==> src/rtl/sram_bist_pkg.sv <==
// Shared types and march-element tables for the SRAM March C- BIST sequencer.
package sram_bist_pkg;

  localparam int unsigned ELEM_W = 3;

  // Sequencer states
  typedef enum logic [1:0] {
    ST_IDLE  = 2'd0,
    ST_RUN   = 2'd1,
    ST_FLUSH = 2'd2,
    ST_DONE  = 2'd3
  } state_e;

  // March element indices
  localparam logic [ELEM_W-1:0] M0 = 3'd0;
  localparam logic [ELEM_W-1:0] M1 = 3'd1;
  localparam logic [ELEM_W-1:0] M2 = 3'd2;
  localparam logic [ELEM_W-1:0] M3 = 3'd3;
  localparam logic [ELEM_W-1:0] M4 = 3'd4;
  localparam logic [ELEM_W-1:0] M5 = 3'd5;

  // Per-element description: direction, read+write pair, write-only, patterns
  typedef struct packed {
    logic up;      // 1: addresses 0..N-1, 0: N-1..0
    logic rw;      // 1: read then write per address (2 ops)
    logic has_wr;  // single-op element is a write
    logic rd_pat;  // expected read pattern bit (D0/D1)
    logic wr_pat;  // write pattern bit (D0/D1)
  } elem_cfg_t;

  // March C-: up(w0) up(r0,w1) up(r1,w0) down(r0,w1) down(r1,w0) down(r0)
  function automatic elem_cfg_t elem_cfg(input logic [ELEM_W-1:0] e);
    elem_cfg_t c;
    c = '{up: 1'b1, rw: 1'b0, has_wr: 1'b0, rd_pat: 1'b0, wr_pat: 1'b0};
    case (e)
      M0:      c = '{up: 1'b1, rw: 1'b0, has_wr: 1'b1, rd_pat: 1'b0, wr_pat: 1'b0};
      M1:      c = '{up: 1'b1, rw: 1'b1, has_wr: 1'b1, rd_pat: 1'b0, wr_pat: 1'b1};
      M2:      c = '{up: 1'b1, rw: 1'b1, has_wr: 1'b1, rd_pat: 1'b1, wr_pat: 1'b0};
      M3:      c = '{up: 1'b0, rw: 1'b1, has_wr: 1'b1, rd_pat: 1'b0, wr_pat: 1'b1};
      M4:      c = '{up: 1'b0, rw: 1'b1, has_wr: 1'b1, rd_pat: 1'b1, wr_pat: 1'b0};
      M5:      c = '{up: 1'b0, rw: 1'b0, has_wr: 1'b0, rd_pat: 1'b0, wr_pat: 1'b0};
      default: c = '{up: 1'b1, rw: 1'b0, has_wr: 1'b0, rd_pat: 1'b0, wr_pat: 1'b0};
    endcase
    return c;
  endfunction

endpackage

==> src/rtl/sram_bist_cmp.sv <==
// One-cycle read-compare pipeline with sticky fail flag and first-fail address latch.
module sram_bist_cmp
  import sram_bist_pkg::*;
#(
  parameter int unsigned ADDR_W = 14,
  parameter int unsigned DATA_W = 32
) (
  input  logic              clk,
  input  logic              rst_n,
  input  logic              clr,
  input  logic              rd_vld,
  input  logic [DATA_W-1:0] rd_exp,
  input  logic [ADDR_W-1:0] rd_addr,
  input  logic [DATA_W-1:0] rdata,
  output logic              fail,
  output logic [ADDR_W-1:0] fail_addr
);

  logic              cmp_vld_q, cmp_vld_d;
  logic [DATA_W-1:0] exp_q, exp_d;
  logic [ADDR_W-1:0] cmp_addr_q, cmp_addr_d;
  logic              fail_q, fail_d;
  logic [ADDR_W-1:0] fail_addr_q, fail_addr_d;

  // Capture the read in flight, then compare against returning data one cycle later
  always_comb begin
    cmp_vld_d   = rd_vld && !clr;
    exp_d       = rd_exp;
    cmp_addr_d  = rd_addr;
    fail_d      = fail_q;
    fail_addr_d = fail_addr_q;
    if (clr) begin
      fail_d      = 1'b0;
      fail_addr_d = '0;
    end else if (cmp_vld_q && (rdata != exp_q)) begin
      fail_d = 1'b1;
      if (!fail_q) fail_addr_d = cmp_addr_q;
    end
  end

  // Pipeline and result registers
  always_ff @(posedge clk or negedge rst_n) begin
    if (!rst_n) begin
      cmp_vld_q   <= 1'b0;
      exp_q       <= '0;
      cmp_addr_q  <= '0;
      fail_q      <= 1'b0;
      fail_addr_q <= '0;
    end else begin
      cmp_vld_q   <= cmp_vld_d;
      exp_q       <= exp_d;
      cmp_addr_q  <= cmp_addr_d;
      fail_q      <= fail_d;
      fail_addr_q <= fail_addr_d;
    end
  end

  assign fail      = fail_q;
  assign fail_addr = fail_addr_q;

endmodule

==> src/rtl/sram_bist_ctrl.sv <==
// March C- BIST sequencer driving the SRAM core port; reports done/fail on the BIST pins.
module sram_bist_ctrl
  import sram_bist_pkg::*;
#(
  parameter int unsigned ADDR_W = 14,
  parameter int unsigned DATA_W = 32
) (
  input  logic                bist_clk,
  input  logic                bist_reset_n,
  input  logic                bist_ten,
  output logic                bist_done,
  output logic                bist_fail,
  output logic [ADDR_W-1:0]   bist_fail_addr,
  output logic                sram_wen,
  output logic [DATA_W/8-1:0] sram_ByteEna,
  output logic [ADDR_W-1:0]   sram_Addr,
  output logic [DATA_W-1:0]   sram_Wdata,
  input  logic [DATA_W-1:0]   sram_Rdata
);

  localparam int unsigned BE_W = DATA_W / 8;
  localparam logic [ADDR_W-1:0] ADDR_MAX = {ADDR_W{1'b1}};

  state_e              state_q, state_d;
  logic [ELEM_W-1:0]   elem_q, elem_d;
  logic [ADDR_W-1:0]   addr_q, addr_d;
  logic                phase_q, phase_d;

  logic                sram_wen_q, sram_wen_d;
  logic [BE_W-1:0]     sram_be_q, sram_be_d;
  logic [ADDR_W-1:0]   sram_addr_q, sram_addr_d;
  logic [DATA_W-1:0]   sram_wdata_q, sram_wdata_d;
  logic                rd_vld_q, rd_vld_d;
  logic [DATA_W-1:0]   rd_exp_q, rd_exp_d;
  logic                bist_done_q, bist_done_d;

  elem_cfg_t cfg, cfg_nxt;
  logic      last_addr, last_op, op_act, op_wr, cmp_clr;

  assign cfg       = elem_cfg(elem_q);
  assign cfg_nxt   = elem_cfg(elem_q + 3'd1);
  assign last_addr = cfg.up ? (addr_q == ADDR_MAX) : (addr_q == '0);
  assign last_op   = cfg.rw ? phase_q : 1'b1;
  assign op_act    = (state_q == ST_RUN) && bist_ten;
  assign op_wr     = cfg.rw ? phase_q : cfg.has_wr;
  assign cmp_clr   = !bist_ten || (state_q == ST_IDLE);

  // State and counter registers
  always_ff @(posedge bist_clk or negedge bist_reset_n) begin
    if (!bist_reset_n) begin
      state_q <= ST_IDLE;
      elem_q  <= '0;
      addr_q  <= '0;
      phase_q <= 1'b0;
    end else begin
      state_q <= state_d;
      elem_q  <= elem_d;
      addr_q  <= addr_d;
      phase_q <= phase_d;
    end
  end

  // Next state: walk phase, address, then element; end of M5 flushes the last compare
  always_comb begin
    state_d = state_q;
    elem_d  = elem_q;
    addr_d  = addr_q;
    phase_d = phase_q;
    case (state_q)
      ST_IDLE: begin
        elem_d  = '0;
        addr_d  = '0;
        phase_d = 1'b0;
        if (bist_ten) state_d = ST_RUN;
      end
      ST_RUN: begin
        if (!bist_ten) begin
          state_d = ST_IDLE;
          elem_d  = '0;
          addr_d  = '0;
          phase_d = 1'b0;
        end else if (!last_op) begin
          phase_d = 1'b1;
        end else begin
          phase_d = 1'b0;
          if (!last_addr) begin
            addr_d = cfg.up ? addr_q + ADDR_W'(1) : addr_q - ADDR_W'(1);
          end else if (elem_q == M5) begin
            state_d = ST_FLUSH;
          end else begin
            elem_d = elem_q + 3'd1;
            addr_d = cfg_nxt.up ? '0 : ADDR_MAX;
          end
        end
      end
      ST_FLUSH: state_d = bist_ten ? ST_DONE : ST_IDLE;
      ST_DONE:  if (!bist_ten) state_d = ST_IDLE;
      default:  state_d = ST_IDLE;
    endcase
  end

  // Port and status values for the next cycle; idle whenever not actively running
  always_comb begin
    sram_wen_d   = 1'b0;
    sram_be_d    = '0;
    sram_addr_d  = '0;
    sram_wdata_d = '0;
    rd_vld_d     = 1'b0;
    rd_exp_d     = '0;
    bist_done_d  = (state_q == ST_DONE) && bist_ten;
    if (op_act) begin
      sram_be_d    = '1;
      sram_addr_d  = addr_q;
      sram_wen_d   = op_wr;
      sram_wdata_d = op_wr ? {DATA_W{cfg.wr_pat}} : '0;
      rd_vld_d     = !op_wr;
      rd_exp_d     = {DATA_W{cfg.rd_pat}};
    end
  end

  // Registered port outputs
  always_ff @(posedge bist_clk or negedge bist_reset_n) begin
    if (!bist_reset_n) begin
      sram_wen_q   <= 1'b0;
      sram_be_q    <= '0;
      sram_addr_q  <= '0;
      sram_wdata_q <= '0;
      rd_vld_q     <= 1'b0;
      rd_exp_q     <= '0;
      bist_done_q  <= 1'b0;
    end else begin
      sram_wen_q   <= sram_wen_d;
      sram_be_q    <= sram_be_d;
      sram_addr_q  <= sram_addr_d;
      sram_wdata_q <= sram_wdata_d;
      rd_vld_q     <= rd_vld_d;
      rd_exp_q     <= rd_exp_d;
      bist_done_q  <= bist_done_d;
    end
  end

  sram_bist_cmp #(
    .ADDR_W(ADDR_W),
    .DATA_W(DATA_W)
  ) u_cmp (
    .clk      (bist_clk),
    .rst_n    (bist_reset_n),
    .clr      (cmp_clr),
    .rd_vld   (rd_vld_q),
    .rd_exp   (rd_exp_q),
    .rd_addr  (sram_addr_q),
    .rdata    (sram_Rdata),
    .fail     (bist_fail),
    .fail_addr(bist_fail_addr)
  );

  assign bist_done    = bist_done_q;
  assign sram_wen     = sram_wen_q;
  assign sram_ByteEna = sram_be_q;
  assign sram_Addr    = sram_addr_q;
  assign sram_Wdata   = sram_wdata_q;

endmodule

==> config.mk <==
export PLATFORM = ihp-sg13g2
export DESIGN_NAME = sram_bist_ctrl
export DESIGN_NICKNAME = d
export VERILOG_FILES = /design/src/rtl/sram_bist_pkg.sv /design/src/rtl/sram_bist_cmp.sv /design/src/rtl/sram_bist_ctrl.sv
export SDC_FILE = /design/constraint.sdc
export NUM_CORES = 1
export LEC_CHECK = 0
export BUFFER_PORTS_ARGS = -buffer_cell sg13g2_buf_1
export CAP_MARGIN = 30
export CORE_MARGIN = 24
export CORE_UTILIZATION = 53
export CTS_CLUSTER_DIAMETER = 150
export CTS_CLUSTER_SIZE = 5
export DETAILED_ROUTE_END_ITERATION = 10
export HOLD_SLACK_MARGIN = 0.15
export PLACE_DENSITY_LB_ADDON = 0.25
export SYNTH_ARGS = -nofsm -noshare
export SYNTH_HDL_FRONTEND = slang
export SYNTH_SLANG_ARGS = --single-unit
==> constraint.sdc <==
create_clock -name bist_clk -period 2.1 [get_ports bist_clk]
set_clock_uncertainty 0.1 [all_clocks]
set_input_delay 0 -clock bist_clk [delete_from_list [all_inputs] [get_ports bist_clk]]
set_output_delay 0 -clock bist_clk [all_outputs]
set_load 0.02 [all_outputs]
==> metrics.log, run 1 <==
INFO  metric outcome = finished, violations left
INFO  metric violations_in_the_final_reports = max-fanout violations
INFO  metric netlist.area_leader.share = around 56%
INFO  metric detailed_route_iter0_violations = 210
INFO  metric wire_per_inst = between 20 and 30 um
INFO  metric grt_pass1_wl = roughly 20000 um
INFO  metric final_layout_size_suffix_gt1_share = around 4.2%
INFO  metric leakagePower = 0.286 uW
INFO  metric global_route.overflow_total = 0
INFO  metric dr_total_vias = 3040
INFO  metric worst_setup_hold_path_clk_slew = approximately 0.030 ns
INFO  metric final.setup.tns = 0 ns
INFO  metric route.metal3.wl = 4720 um
INFO  metric clock_tree.root_cell = sg13g2_buf_4
INFO  metric synth_top_cell_by_area = sg13g2_dfrbpq_1
INFO  metric cp_slowest_cell = sg13g2_dlygate4sd3_1
INFO  metric mostFrequentLayoutCell = sg13g2_buf_1
INFO  metric routed_wl = 12700 um
INFO  metric crit_path_start_kind = flop
INFO  metric grt_antenna_before_repair = 0
INFO  metric pin_count = between 100 and 150
INFO  metric tightestPinTransition = ~0.29 ns
INFO  metric synth_area_leaders = sg13g2_dfrbpq_1, sg13g2_buf_1, sg13g2_o21ai_1
INFO  metric ys_seq_elements = 71
INFO  metric max_clock_freq = about 530 MHz
INFO  metric maxCapViolations = 0
INFO  metric pins_over_their_fanout_limit = 1
INFO  metric route.detailed.vias_per_inst = 6.02
INFO  metric worstPathCellList = and4_1, nand4_1, dlygate4sd3_1, a22oi_1, a21oi_1, buf_1, buf_1, nand2_1, a21oi_1
INFO  metric period_minus_slack = about 1.9 ns
INFO  metric synth_cells = about 370
INFO  metric drcViolationCount = 0
INFO  metric clock_latency = about 0.32 ns
INFO  metric design.final.nets = around 530
INFO  metric globalplace.congestion = 0.513
INFO  metric global_route.usage.total = under 10%
INFO  metric clock-sinks = 71
INFO  metric crit_fanout = 8
INFO  metric most-common-layout-cells = sg13g2_buf_1, sg13g2_dfrbpq_1, sg13g2_nand2_1, sg13g2_o21ai_1, sg13g2_inv_1
INFO  metric num_tap_cells = 0
INFO  metric largest_net_degree_at_the_start_of_global_routing = 17
INFO  metric synth.cell_area = approximately 6200 um^2
INFO  metric synth_fp_nets = 408
INFO  metric critical_path_required = ~2.2 ns
INFO  metric design_power_total = between 2000 and 3000 uW
INFO  metric detailroute.wirelength.metal4 = 535 um
INFO  metric p_per_area = between 300 and 400 nW/um^2
INFO  metric wirelength_metal2 = 7410 um
INFO  metric numPortBuffers = about 100
INFO  metric share_clk_of_total_power = around 33%
INFO  metric critPathMaxStageDelay = around 0.40 ns
INFO  metric final_hold_viol_count = 0
INFO  metric grt_pass1_vias = roughly 3000
INFO  metric setup_viol_count_final = 0
INFO  metric tritoncts = built
INFO  metric worst_slew_margin_rel = slightly below 90%
INFO  metric cp-end-kind = flop
INFO  metric clk_path_buf_depth = 2
INFO  metric htree_levels = 4
INFO  metric cts_made_buffers = 17
INFO  metric seq_power_share = 63.8%
INFO  metric filler_cell_count = around 550
INFO  metric p_sw_share = around 15%
INFO  metric placeable_area = ~11000 um^2
INFO  metric synth_sequential_area_ratio = 55.7%
INFO  metric syn2layout_area_growth = 22.3%
INFO  metric p_int = 2460 uW
INFO  metric standard_cell_row_count = 28
INFO  metric worst_ir_drop_vdd = about 4.5 mV
INFO  metric layout.cell_area.non_filler = about 7600 um^2
INFO  metric fp.dieArea = between 20000 and 25000 um^2
INFO  metric synth-warning-count = 1
INFO  metric rsz_0062_raised_after_global_routing = false
INFO  metric crit_arrival = 1.99 ns
INFO  metric hpwlAfterDp = slightly below 10000 um
INFO  metric finalMaxSlewViolations = 0
INFO  metric syn-mean-instance-area = roughly 17 um^2
INFO  metric hold_class = reg2reg
INFO  metric instance_area_after_placement = 6830 um^2
INFO  metric post_synth_num_cell_types = 29
INFO  metric die_h = around 160 um
INFO  metric final.period_utilization = ~90%
INFO  metric floorplan.initialDensity = 54.4%
INFO  metric num_antenna_cells = 0
INFO  metric route.antenna.remaining_nets = 0
INFO  metric highest_routed_metal_layer = Metal5
INFO  metric p_comb_share = under 10%
INFO  metric crit_type = reg2reg
INFO  metric horiz_die_dim = about 160 um
INFO  metric p_switching = approximately 430 uW
INFO  metric drt-pass1-iter-count = 5
-- worst max-delay path: cells and delay by family, from the launching register on --
kind / cells / cell delay [ns]
AOI/OAI and AO/OA: 3 / 0.40
buffers and inverters: 3 / 0.67
DFF: 1 / 0.25
and+or+nand+nor: 3 / 0.34
-- cell type report --
type / instances / area [um^2] / share of cell area (%)
Inverter: 19 / 103 / 1.35
Clock inverter: 9 / 49.0 / 0.641
Clock buffer: 17 / 392 / 5.13
Timing Repair Buffer: 157 / 1350 / 17.7
Sequential cell: 71 / 3480 / 45.5
Multi-Input combinational cell: 232 / 2270 / 29.7
-- cells by family (layout without fill, tap and decap cells) --
logic type      count (synthesis)  after routing  synth area share (%)
simple gates                  145            145                  21.9
compound gates                 83             83                  13.4
flops                          71             71                  55.7
buf+inv                        70            202                  8.07
xor+xnor                        3              3                 0.697
mux                             1              1                 0.290
-- flip-flops by register name (all words and copies together) (netlist names) --
name and count:
u_cmp.fail_addr 14, sram_Addr 14, rd_vld_q 1, sram_ByteEna 1, bist_done 1, addr_q 14, u_cmp.exp_q 1, phase_q 1
sram_Wdata 1, u_cmp.cmp_addr_q 14, u_cmp.cmp_vld_q 1, elem_q 3, u_cmp.fail 1, state_q 2, sram_wen 1, rd_exp_q 1
-- per-stage QoR --
step / cells / utilization [%] / hold WS (ns) / setup slack [ns]
2_1_floorplan: 373 / - / -0.00299 / 0.613
5_1_grt: 505 / 66.6 / 0.164 / 0.0528
4_1_cts: 505 / 66.6 / 0.151 / 0.253
6_report: 505 / 66.6 / 0.150 / 0.209
3_5_place_dp: 456 / 59.5 / 0.0856 / 0.370
3_3_place_gp: 456 / 59.5 / 0.0844 / 0.411
-- power by group through the flow --
| stage | clock network [uW] | logic (uW) | registers [uW] |
|---|---|---|---|
| floorplan | 0 | 37.5 | 1860 |
| global placement | 0 | 87.8 | 1860 |
| detailed placement | 0 | 90.8 | 1860 |
| CTS | 968 | 97.5 | 1840 |
| global route | 1030 | 108 | 1840 |
| finish | 947 | 97.1 | 1840 |
-- path summary, 6_finish.rpt --
check                                         start                         endpoint  slack (ns)  cells past startpoint
hold / removal                   rd_vld_q$_DFF_PN0_        u_cmp.cmp_vld_q$_DFF_PN0_        0.15                      2
min in group asynchronous              bist_reset_n           sram_Addr[7]$_DFF_PN0_        0.19                      2
hold reg to reg                  rd_vld_q$_DFF_PN0_        u_cmp.cmp_vld_q$_DFF_PN0_        0.15                      2
setup / recovery           u_cmp.exp_q[9]$_DFF_PN0_  u_cmp.fail_addr[10]$_DFFE_PN0P_        0.21                      9
max in group asynchronous              bist_reset_n           u_cmp.fail$_DFFE_PN0P_        1.07                      5
setup reg to reg           u_cmp.exp_q[9]$_DFF_PN0_  u_cmp.fail_addr[10]$_DFFE_PN0P_        0.21                      9
-- layer usage --
| layer | GRT usage, % | vias up |
|---|---|---|
| Metal1 | - | 1581 |
| Metal2 | 20.5 | 1357 |
| Metal3 | 9.48 | 99 |
| Metal4 | 0.112 | 3 |
| Metal5 | 0 | - |
-- timing repair --
action / in CTS / in global routing
endpoints found under the hold margin: 66 / 0
hold buffers: 23 / 0
resized for setup: 0 / 0
setup buffers: 0 / 0
-- synth_stat cells --
| library cell | number |
|---|---|
| sg13g2_buf_4 | 1 |
| sg13g2_a21o_1 | 15 |
| sg13g2_nor4_1 | 5 |
| sg13g2_nor2_1 | 18 |
| sg13g2_a22oi_1 | 16 |
| sg13g2_and4_1 | 9 |
| sg13g2_dfrbpq_1 | 71 |
| sg13g2_nor2b_1 | 1 |
| sg13g2_nand4_1 | 6 |
| sg13g2_and3_1 | 7 |
| sg13g2_xnor2_1 | 2 |
| sg13g2_or3_1 | 1 |
| sg13g2_or2_1 | 2 |
| sg13g2_o21ai_1 | 29 |
| sg13g2_nand3b_1 | 2 |
| sg13g2_nand2b_1 | 18 |
| sg13g2_or4_1 | 4 |
| sg13g2_buf_8 | 1 |
| sg13g2_nand3_1 | 11 |
| sg13g2_nand2_1 | 30 |
| sg13g2_inv_1 | 19 |
| sg13g2_and2_1 | 7 |
| sg13g2_buf_1 | 45 |
| sg13g2_nor4_2 | 1 |
| sg13g2_mux2_1 | 1 |
| sg13g2_buf_2 | 4 |
| sg13g2_a21oi_1 | 23 |
| sg13g2_nor3_1 | 23 |
| sg13g2_xor2_1 | 1 |
Power figures use the tool's default switching activity.
==> inputs of run 2 (changes only) <==
PLACE_DENSITY = 0.83   (was not set)
PLACE_DENSITY_LB_ADDON = not set   (was 0.25)
==> run 2 against run 1 <==
The run still ends with max-fanout violations unresolved. Global-route usage is 0.18 points higher. Utilization is 0.32 points higher. Combinational power hardly changed. Sequential share of layout area is 0.22 points lower. Count of clock-buffer cells in the layout stayed put. First-iteration DRC count is 1.9% lower. Wire length is 5.6% higher. Critical path depth stayed put. Worst setup slack worse by 0.037 ns.
==> metrics.log, run 2 (same netlist as run 1, synthesis figures left out) <==
INFO  metric outcome = finished, violations left
INFO  metric crit_path_start_kind = flop
INFO  metric instance_area_after_placement = 6820 um^2 (about the same)
INFO  metric maxCapViolations = 0 (unchanged)
INFO  metric cts_made_buffers = 17 (unchanged)
INFO  metric floorplan.initialDensity = 54.4% (unchanged)
INFO  metric clk_path_buf_depth = 2 (unchanged)
INFO  metric grt_pass1_wl = 20100 um (+1.6%)
INFO  metric standard_cell_row_count = 28 (unchanged)
INFO  metric multi_input_area = 2270 um^2 (+0.24%)
INFO  metric numPortBuffers = 101 (unchanged)
INFO  metric tritoncts = built
INFO  metric seqCellArea = 3480 um^2 (unchanged)
INFO  metric worst_slew_margin_rel = 82.5% (-6.1 points)
INFO  metric num_antenna_cells = 0 (unchanged)
INFO  metric pins_over_their_fanout_limit = 1 (unchanged)
INFO  metric global_route.overflow_total = 0 (unchanged)
INFO  metric fp.dieArea = 24500 um^2 (unchanged)
INFO  metric leakagePower = 0.289 uW (+0.84%)
INFO  metric violations_in_the_final_reports = max-fanout violations
INFO  metric p_per_area = 377 nW/um^2 (-0.20%)
INFO  metric cp_common_cell = sg13g2_buf_1
INFO  metric final.period_utilization = 91.8% (+1.8 points)
INFO  metric clock_tree.root_cell = sg13g2_buf_4
INFO  metric largest_net_degree_at_the_start_of_global_routing = 17 (unchanged)
INFO  metric route.detailed.vias_per_inst = 6.16 (+2.3%)
INFO  metric num_tap_cells = 0 (unchanged)
INFO  metric placeable_area = 11500 um^2 (unchanged)
INFO  metric cp-end-kind = flop
INFO  metric worst_setup_hold_path_clk_slew = 0.03 ns (about the same)
INFO  metric routed_wl = 13400 um (+5.6%)
INFO  metric critPathMaxStageDelay = 0.41 ns (about the same)
INFO  metric design.final.nets = 535 (+0.38%)
INFO  metric final_layout_size_suffix_gt1_share = 4.14% (-0.016 points)
INFO  metric htree_levels = 4 (unchanged)
INFO  metric filler_cell_count = 523 (-5.6%)
INFO  metric detailed_route_iter0_violations = 206 (-1.9%)
INFO  metric crit_fanout = 8 (unchanged)
INFO  metric layout.cell_area.non_filler = 7680 um^2 (+0.47%)
INFO  metric setup_viol_count_final = 0 (unchanged)
INFO  metric hold_depth = 7 (+5)
INFO  metric worstPathCellList = and4_1, nand4_1, dlygate4sd3_1, a22oi_1, a21oi_2, buf_1, buf_1, nand2b_1, a21oi_1
INFO  metric critical_path_required = 2.20 ns (about the same)
INFO  metric cp_top_family = buffers and inverters
INFO  metric wire_per_inst = 26.4 um (+5.2%)
INFO  metric max_clock_freq = 519 MHz (-1.9%)
INFO  metric mostFrequentLayoutCell = sg13g2_buf_1
INFO  metric grt_pass1_vias = 2956 (-0.14%)
INFO  metric final_hold_viol_count = 0 (unchanged)
INFO  metric most-common-layout-cells = sg13g2_buf_1, sg13g2_dfrbpq_1, sg13g2_nand2_1, sg13g2_o21ai_1, sg13g2_inv_1
INFO  metric worstSetupPathDepth = 9 (unchanged)
INFO  metric clock_latency = 0.33 ns (about the same)
INFO  metric critical_path_buf_inv_count = 3 (unchanged)
INFO  metric horiz_die_dim = 157 um (unchanged)
INFO  metric die_h = 157 um (unchanged)
INFO  metric number_of_buffers_added_for_setup_after_cts = 0 (unchanged)
INFO  metric period_minus_slack = 1.93 ns (+0.0370 ns)
INFO  metric drt-pass1-iter-count = 4 (-1)
INFO  metric dr_total_vias = 3121 (+2.7%)
INFO  metric rsz_0062_raised_after_global_routing = false
INFO  metric clock-sinks = 71 (unchanged)
INFO  metric tightestPinTransition = 0.439 ns (+0.152 ns)
INFO  metric crit_arrival = 2.03 ns (+0.04 ns)
INFO  metric ff2ff_path_depth = 9 (unchanged)
INFO  metric grt_antenna_before_repair = 0 (unchanged)
INFO  metric global_route.usage.total = 7.37% (+0.18 points)
INFO  metric final.setup.tns = 0 ns (unchanged)
INFO  metric hpwlAfterDp = 9790 um (-0.35%)
INFO  metric syn2layout_area_growth = 22.9%
INFO  metric cp_slowest_cell = sg13g2_dlygate4sd3_1
INFO  metric hold_class = in2reg
INFO  metric crit_type = reg2reg
INFO  metric worst_ir_drop_vdd = 5.38 mV (+21%)
INFO  metric globalplace.congestion = 0.587 (+14%)
INFO  metric pin_count = 102 (unchanged)
INFO  metric finalMaxSlewViolations = 0 (unchanged)
INFO  metric route.antenna.remaining_nets = 0 (unchanged)
INFO  metric drcViolationCount = 0 (unchanged)
==> run 2: area by class of cell <==
class,instances,area share (%)
clock buffer,17,5.10
clock inverter,9,0.638
multi-input combinational,232,29.6
timing repair buffer,159,18.0
inverter,19,1.35
sequential,71,45.3
==> run 2: repair_timing <==
action / in CTS / in global routing
resized for setup: 0 / 1
setup endpoints to repair: 0 / 3
hold buffers: 23 / 2
hold endpoints to repair: 68 / 3
==> run 2: metrics by stage <==
step | total power [uW] | setup slack [ns] | hold slack (ns) | util, % | cells
2_1_floorplan | 1900 | 0.613 | -0.00299 | - | 373
3_3_place_gp | 1950 | 0.278 | 0.0843 | 59.4 | 456
3_5_place_dp | 1950 | 0.213 | 0.0869 | 59.4 | 456
4_1_cts | 2900 | 0.187 | 0.153 | 66.5 | 505
5_1_grt | 2980 | 0.0114 | 0.167 | 66.9 | 507
6_report | 2890 | 0.172 | 0.127 | 66.9 | 507
==> run 2: report_power, final <==
group | total, uW | switching [uW] | internal, uW
Sequential | 1840 | 4.27 | 1840
Combinational | 100 | 62.1 | 38.1
Clock | 952 | 366 | 586
Total | 2890 | 432 | 2460
==> run 2: tightest hold or removal path, delay by kind of cell <==
kind,cells,cell delay [ns]
AOI/OAI and AO/OA,3,0.28
buffers and inverters,1,0.06
and+or+nand+nor,3,0.17
==> run 2: metal layers <==
layer   global-route usage, %  up-vias  wire length [um]
Metal1                      -     1588                 -
Metal2                   20.7     1409              7360
Metal3                   9.92      124              5330
Metal4                  0.112        0               715
Metal5                      0        -                 0
==> run 2: path summary, 6_finish.rpt <==
check                                          from                               to  slack (ns)
setup / recovery           u_cmp.exp_q[9]$_DFF_PN0_  u_cmp.fail_addr[12]$_DFFE_PN0P_        0.17
hold reg to reg                  rd_vld_q$_DFF_PN0_        u_cmp.cmp_vld_q$_DFF_PN0_        0.16
hold / removal                       sram_Rdata[28]   u_cmp.fail_addr[4]$_DFFE_PN0P_        0.13
setup reg to reg           u_cmp.exp_q[9]$_DFF_PN0_  u_cmp.fail_addr[12]$_DFFE_PN0P_        0.17
min in group asynchronous              bist_reset_n   u_cmp.fail_addr[7]$_DFFE_PN0P_        0.28
max in group asynchronous              bist_reset_n           rd_exp_q[30]$_DFF_PN0_        0.96
==> inputs of run 3 (changes only) <==
CORE_UTILIZATION = 55   (was 53)
PLACE_DENSITY = 0.81   (was 0.83)
SYNTH_HIERARCHICAL = 1   (was not set)
==> run 3 against run 2 <==
The run still ends with max-fanout violations unresolved. Sequential cell count increased by 31. Clock power increased by 10%. Sequential power increased by 43%. Hold slack improved by 0.030 ns. Highest routed layer unchanged. Largest power group unchanged. Fmax increased by 0.22%. Global-route usage decreased by 0.39 points. Synthesized cell count increased by 20%. Count of clock-buffer cells in the layout unchanged. Non-clock buffer count increased by 4.
==> metrics.log, run 3 <==
INFO  metric synth_commonest_cells = sg13g2_dfrbpq_1, sg13g2_buf_1, sg13g2_xnor2_1
INFO  metric global_route.overflow_total = 0 (unchanged)
INFO  metric synth_cells = 446 (+20%)
INFO  metric critical_path_buf_inv_count = 2 (-1)
INFO  metric instance_area_after_placement = 9180 um^2 (+34%)
INFO  metric outcome = finished, violations left
INFO  metric cts_made_buffers = 17 (unchanged)
INFO  metric pins_over_their_fanout_limit = 1 (unchanged)
INFO  metric clk_path_buf_depth = 2 (unchanged)
INFO  metric synth_sequential_area_ratio = 58.0% (+2.3 points)
INFO  metric mostFrequentLayoutCell = sg13g2_buf_1
INFO  metric die_h = 173 um (+11%)
INFO  metric critical_path_required = 2.21 ns (about the same)
INFO  metric synth_xor_area_share = 5.73% (+5.0 points)
INFO  metric synth.cell_area = 8620 um^2 (+38%)
INFO  metric most-common-layout-cells = sg13g2_buf_1, sg13g2_dfrbpq_1, sg13g2_xnor2_1, sg13g2_inv_1, sg13g2_nor2b_1
INFO  metric worstPathCellList = xnor2_1, nand4_1, dlygate4sd3_1, nor4_2, a21oi_2, buf_1, mux2_1
INFO  metric p_per_area = 379 nW/um^2 (+0.52%)
INFO  metric leakagePower = 0.383 uW (+33%)
INFO  metric rr_startpoint = u_cmp/exp_q[16]$_DFF_PN0_
INFO  metric maxCapViolations = 0 (unchanged)
INFO  metric worstSetupPathDepth = 7 (-2)
INFO  metric synth_area_leaders = sg13g2_dfrbpq_1, sg13g2_xnor2_1, sg13g2_buf_1
INFO  metric routed_wl = 15700 um (+17%)
INFO  metric simple_gate_share_of_the_synthesized_area = 17.6% (-4.3 points)
INFO  metric seqCellArea = 5000 um^2 (+44%)
INFO  metric max_flop_register = u_cmp/exp_q
INFO  metric tightestPinTransition = 0.377 ns (-0.0618 ns)
INFO  metric tritoncts = built
INFO  metric synth-warning-count = 4 (+3)
INFO  metric grt_pass1_wl = 24400 um (+21%)
INFO  metric detailed_route_iter0_violations = 217 (+5.3%)
INFO  metric hpwlAfterDp = 12000 um (+23%)
INFO  metric pre_cts_slack = 0.285 ns (+0.0727 ns)
INFO  metric multi_input_area = 3040 um^2 (+34%)
INFO  metric clock_latency = 0.33 ns (about the same)
INFO  metric numPortBuffers = 101 (unchanged)
INFO  metric htree_levels = 4 (unchanged)
INFO  metric number_of_buffers_added_for_setup_after_cts = 0 (unchanged)
INFO  metric synth_fp_nets = 481 (+18%)
INFO  metric final.period_utilization = 91.6% (-0.20 points)
INFO  metric synth-compound-area-share = 8.27% (-5.1 points)
INFO  metric synth_top_cell_by_area = sg13g2_dfrbpq_1
INFO  metric ys_seq_elements = 102 (+44%)
INFO  metric dominant_synthesized_flop_cell = sg13g2_dfrbpq_1
INFO  metric hold_class = reg2reg
INFO  metric worst_setup_hold_path_clk_slew = 0.04 ns (about the same)
INFO  metric largest_register_ffs = 32
INFO  metric floorplan.initialDensity = 57.1% (+2.7 points)
INFO  metric design.final.nets = 615 (+15%)
INFO  metric placeable_area = 15100 um^2 (+31%)
INFO  metric dr_total_vias = 3573 (+14%)
INFO  metric rsz_0062_raised_after_global_routing = false
INFO  metric final.setup.tns = 0 ns (unchanged)
INFO  metric cp_slowest_cell = sg13g2_dlygate4sd3_1
INFO  metric pin_count = 102 (unchanged)
INFO  metric standard_cell_row_count = 32 (+14%)
INFO  metric route.detailed.vias_per_inst = 6.08 (-1.3%)
INFO  metric setup_viol_count_final = 0 (unchanged)
INFO  metric finish.cell_count_without_fillers = 588 (+16%)
INFO  metric post_synth_num_cell_types = 41 (+41%)
INFO  metric num_antenna_cells = 0 (unchanged)
INFO  metric final_layout_size_suffix_gt1_share = 6.63% (+2.5 points)
INFO  metric worst_ir_drop_vdd = 13.9 mV (+160%)
INFO  metric route.antenna.remaining_nets = 0 (unchanged)
INFO  metric fp.dieArea = 30000 um^2 (+22%)
INFO  metric clock-sinks = 102 (+44%)
INFO  metric layout.cell_area.non_filler = 10000 um^2 (+30%)
INFO  metric worst_setup_endpoint = u_cmp/fail_addr[5]$_DFFE_PN0P_
INFO  metric netlist.area_leader.share = 58.0% (+2.3 points)
INFO  metric placed_cells_incl_taps = 538 (+18%)
INFO  metric max_clock_freq = 520 MHz (+0.22%)
INFO  metric horiz_die_dim = 173 um (+11%)
INFO  metric synth.most_common_cell = sg13g2_dfrbpq_1
INFO  metric filler_cell_count = 687 (+31%)
INFO  metric syn-mean-instance-area = 19.3 um^2 (+15%)
INFO  metric wire_per_inst = 26.7 um (+1.0%)
INFO  metric synth.mux.area_fraction = 3.66% (+3.4 points)
INFO  metric num_tap_cells = 0 (unchanged)
INFO  metric critPathMaxStageDelay = 0.43 ns (+0.02 ns)
INFO  metric r2r_end = u_cmp/fail_addr[5]$_DFFE_PN0P_
INFO  metric crit_arrival = 2.03 ns (about the same)
INFO  metric period_minus_slack = 1.92 ns (-0.00415 ns)
INFO  metric drt-pass1-iter-count = 4 (unchanged)
INFO  metric crit_path_start_kind = flop
INFO  metric cp_launch_point = u_cmp/exp_q[16]$_DFF_PN0_
INFO  metric worst_slew_margin_rel = 84.9% (+2.5 points)
INFO  metric crit_type = reg2reg
INFO  metric timing.reg2reg.setup_slack = 0.18 ns (about the same)
INFO  metric cp-end-kind = flop
INFO  metric violations_in_the_final_reports = max-fanout violations
INFO  metric fin_ws = 0.176 ns (+0.00415 ns)
INFO  metric finalMaxSlewViolations = 0 (unchanged)
INFO  metric drcViolationCount = 0 (unchanged)
INFO  metric grt_pass1_vias = 3529 (+19%)
INFO  metric design_power_total = 3790 uW (+31%)
INFO  metric cp_top_family = buffers and inverters
INFO  metric largest_family_of_logic_cells_by_synthesized_area = simple AND/OR/NAND/NOR gates
INFO  metric clock_tree.root_cell = sg13g2_buf_4
INFO  metric hold_depth = 0 (-7)
INFO  metric crit_fanout = 8 (unchanged)
INFO  metric ff2ff_path_depth = 7 (-2)
INFO  metric global_route.usage.total = 6.98% (-0.39 points)
INFO  metric final_hold_viol_count = 0 (unchanged)
INFO  metric grt_antenna_before_repair = 0 (unchanged)
INFO  metric globalplace.congestion = 0.529 (-9.9%)
INFO  metric largest_net_degree_at_the_start_of_global_routing = 17 (unchanged)
INFO  metric syn2layout_area_growth = 16.0%
==> run 3: layout make-up <==
| type | count | share of cell area [%] |
|---|---|---|
| clock buffers | 17 | 3.92 |
| clock inverters | 10 | 0.544 |
| flip-flops and latches | 102 | 50.0 |
| inverters | 22 | 1.20 |
| repair buffers | 163 | 14.0 |
| multi-input cells | 274 | 30.4 |
==> run 3: how the worst min path moves through the flow <==
stage | start | end | slack (ns)
2_1_floorplan | bist_ten | state_q[1]$_DFFE_PN0P_ | -0.02
3_3_place_gp | sram_Addr[1]$_DFF_PN0_ | u_cmp/cmp_addr_q[1]$_DFF_PN0_ | 0.09
3_5_place_dp | sram_Addr[6]$_DFF_PN0_ | u_cmp/cmp_addr_q[6]$_DFF_PN0_ | 0.09
4_1_cts | rd_vld_q$_DFF_PN0_ | u_cmp/cmp_vld_q$_DFF_PN0_ | 0.17
5_1_grt | rd_vld_q$_DFF_PN0_ | u_cmp/cmp_vld_q$_DFF_PN0_ | 0.17
6_report | rd_exp_q[30]$_DFF_PN0_ | u_cmp/exp_q[13]$_DFF_PN0_ | 0.16
==> run 3: stage by stage <==
| step | utilization (%) | hold WS (ns) |
|---|---|---|
| global route | 66.2 | 0.175 |
| detailed placement | 60.8 | 0.0934 |
| floorplan | - | -0.0154 |
| CTS | 66.2 | 0.169 |
| global placement | 60.8 | 0.0944 |
| finish | 66.2 | 0.157 |
==> run 3: kinds of logic after synthesis <==
logic type	Yosys count
AND/OR/NAND/NOR	157
multiplexers	17
XOR/XNOR	34
flip-flops	102
AO/OA/AOI/OAI	66
buffers and inverters	70
==> run 3: repair_timing <==
| item | in CTS | in global routing |
|---|---|---|
| gates resized for setup | 0 | 0 |
| hold buffers | 23 | 0 |
| setup endpoints to repair | 0 | 0 |
| hold endpoints to repair | 67 | 0 |
==> run 3: worst reg2reg max path, stage delays in order (launching register included) <==
cell	delay (ns)
sg13g2_dfrbpq_1	0.19
sg13g2_xnor2_1	0.09
sg13g2_nand4_1	0.14
sg13g2_dlygate4sd3_1	0.44
sg13g2_nor4_2	0.20
sg13g2_a21oi_2	0.22
sg13g2_buf_1	0.23
sg13g2_mux2_1	0.19
==> run 3: routing by layer <==
metal,routed length [um],GRT usage (%),vias to the layer above
Metal2,9410,20.3,1607
Metal5,0,0,-
Metal1,-,-,1857
Metal4,633,0.0146,0
Metal3,5650,8.89,109
==> run 3: power breakdown <==
part | internal, uW | switching (uW) | total [uW]
clock network | 589 | 459 | 1050
registers | 2630 | 3.11 | 2630
logic | 43.3 | 64.9 | 108
total | 3260 | 527 | 3790
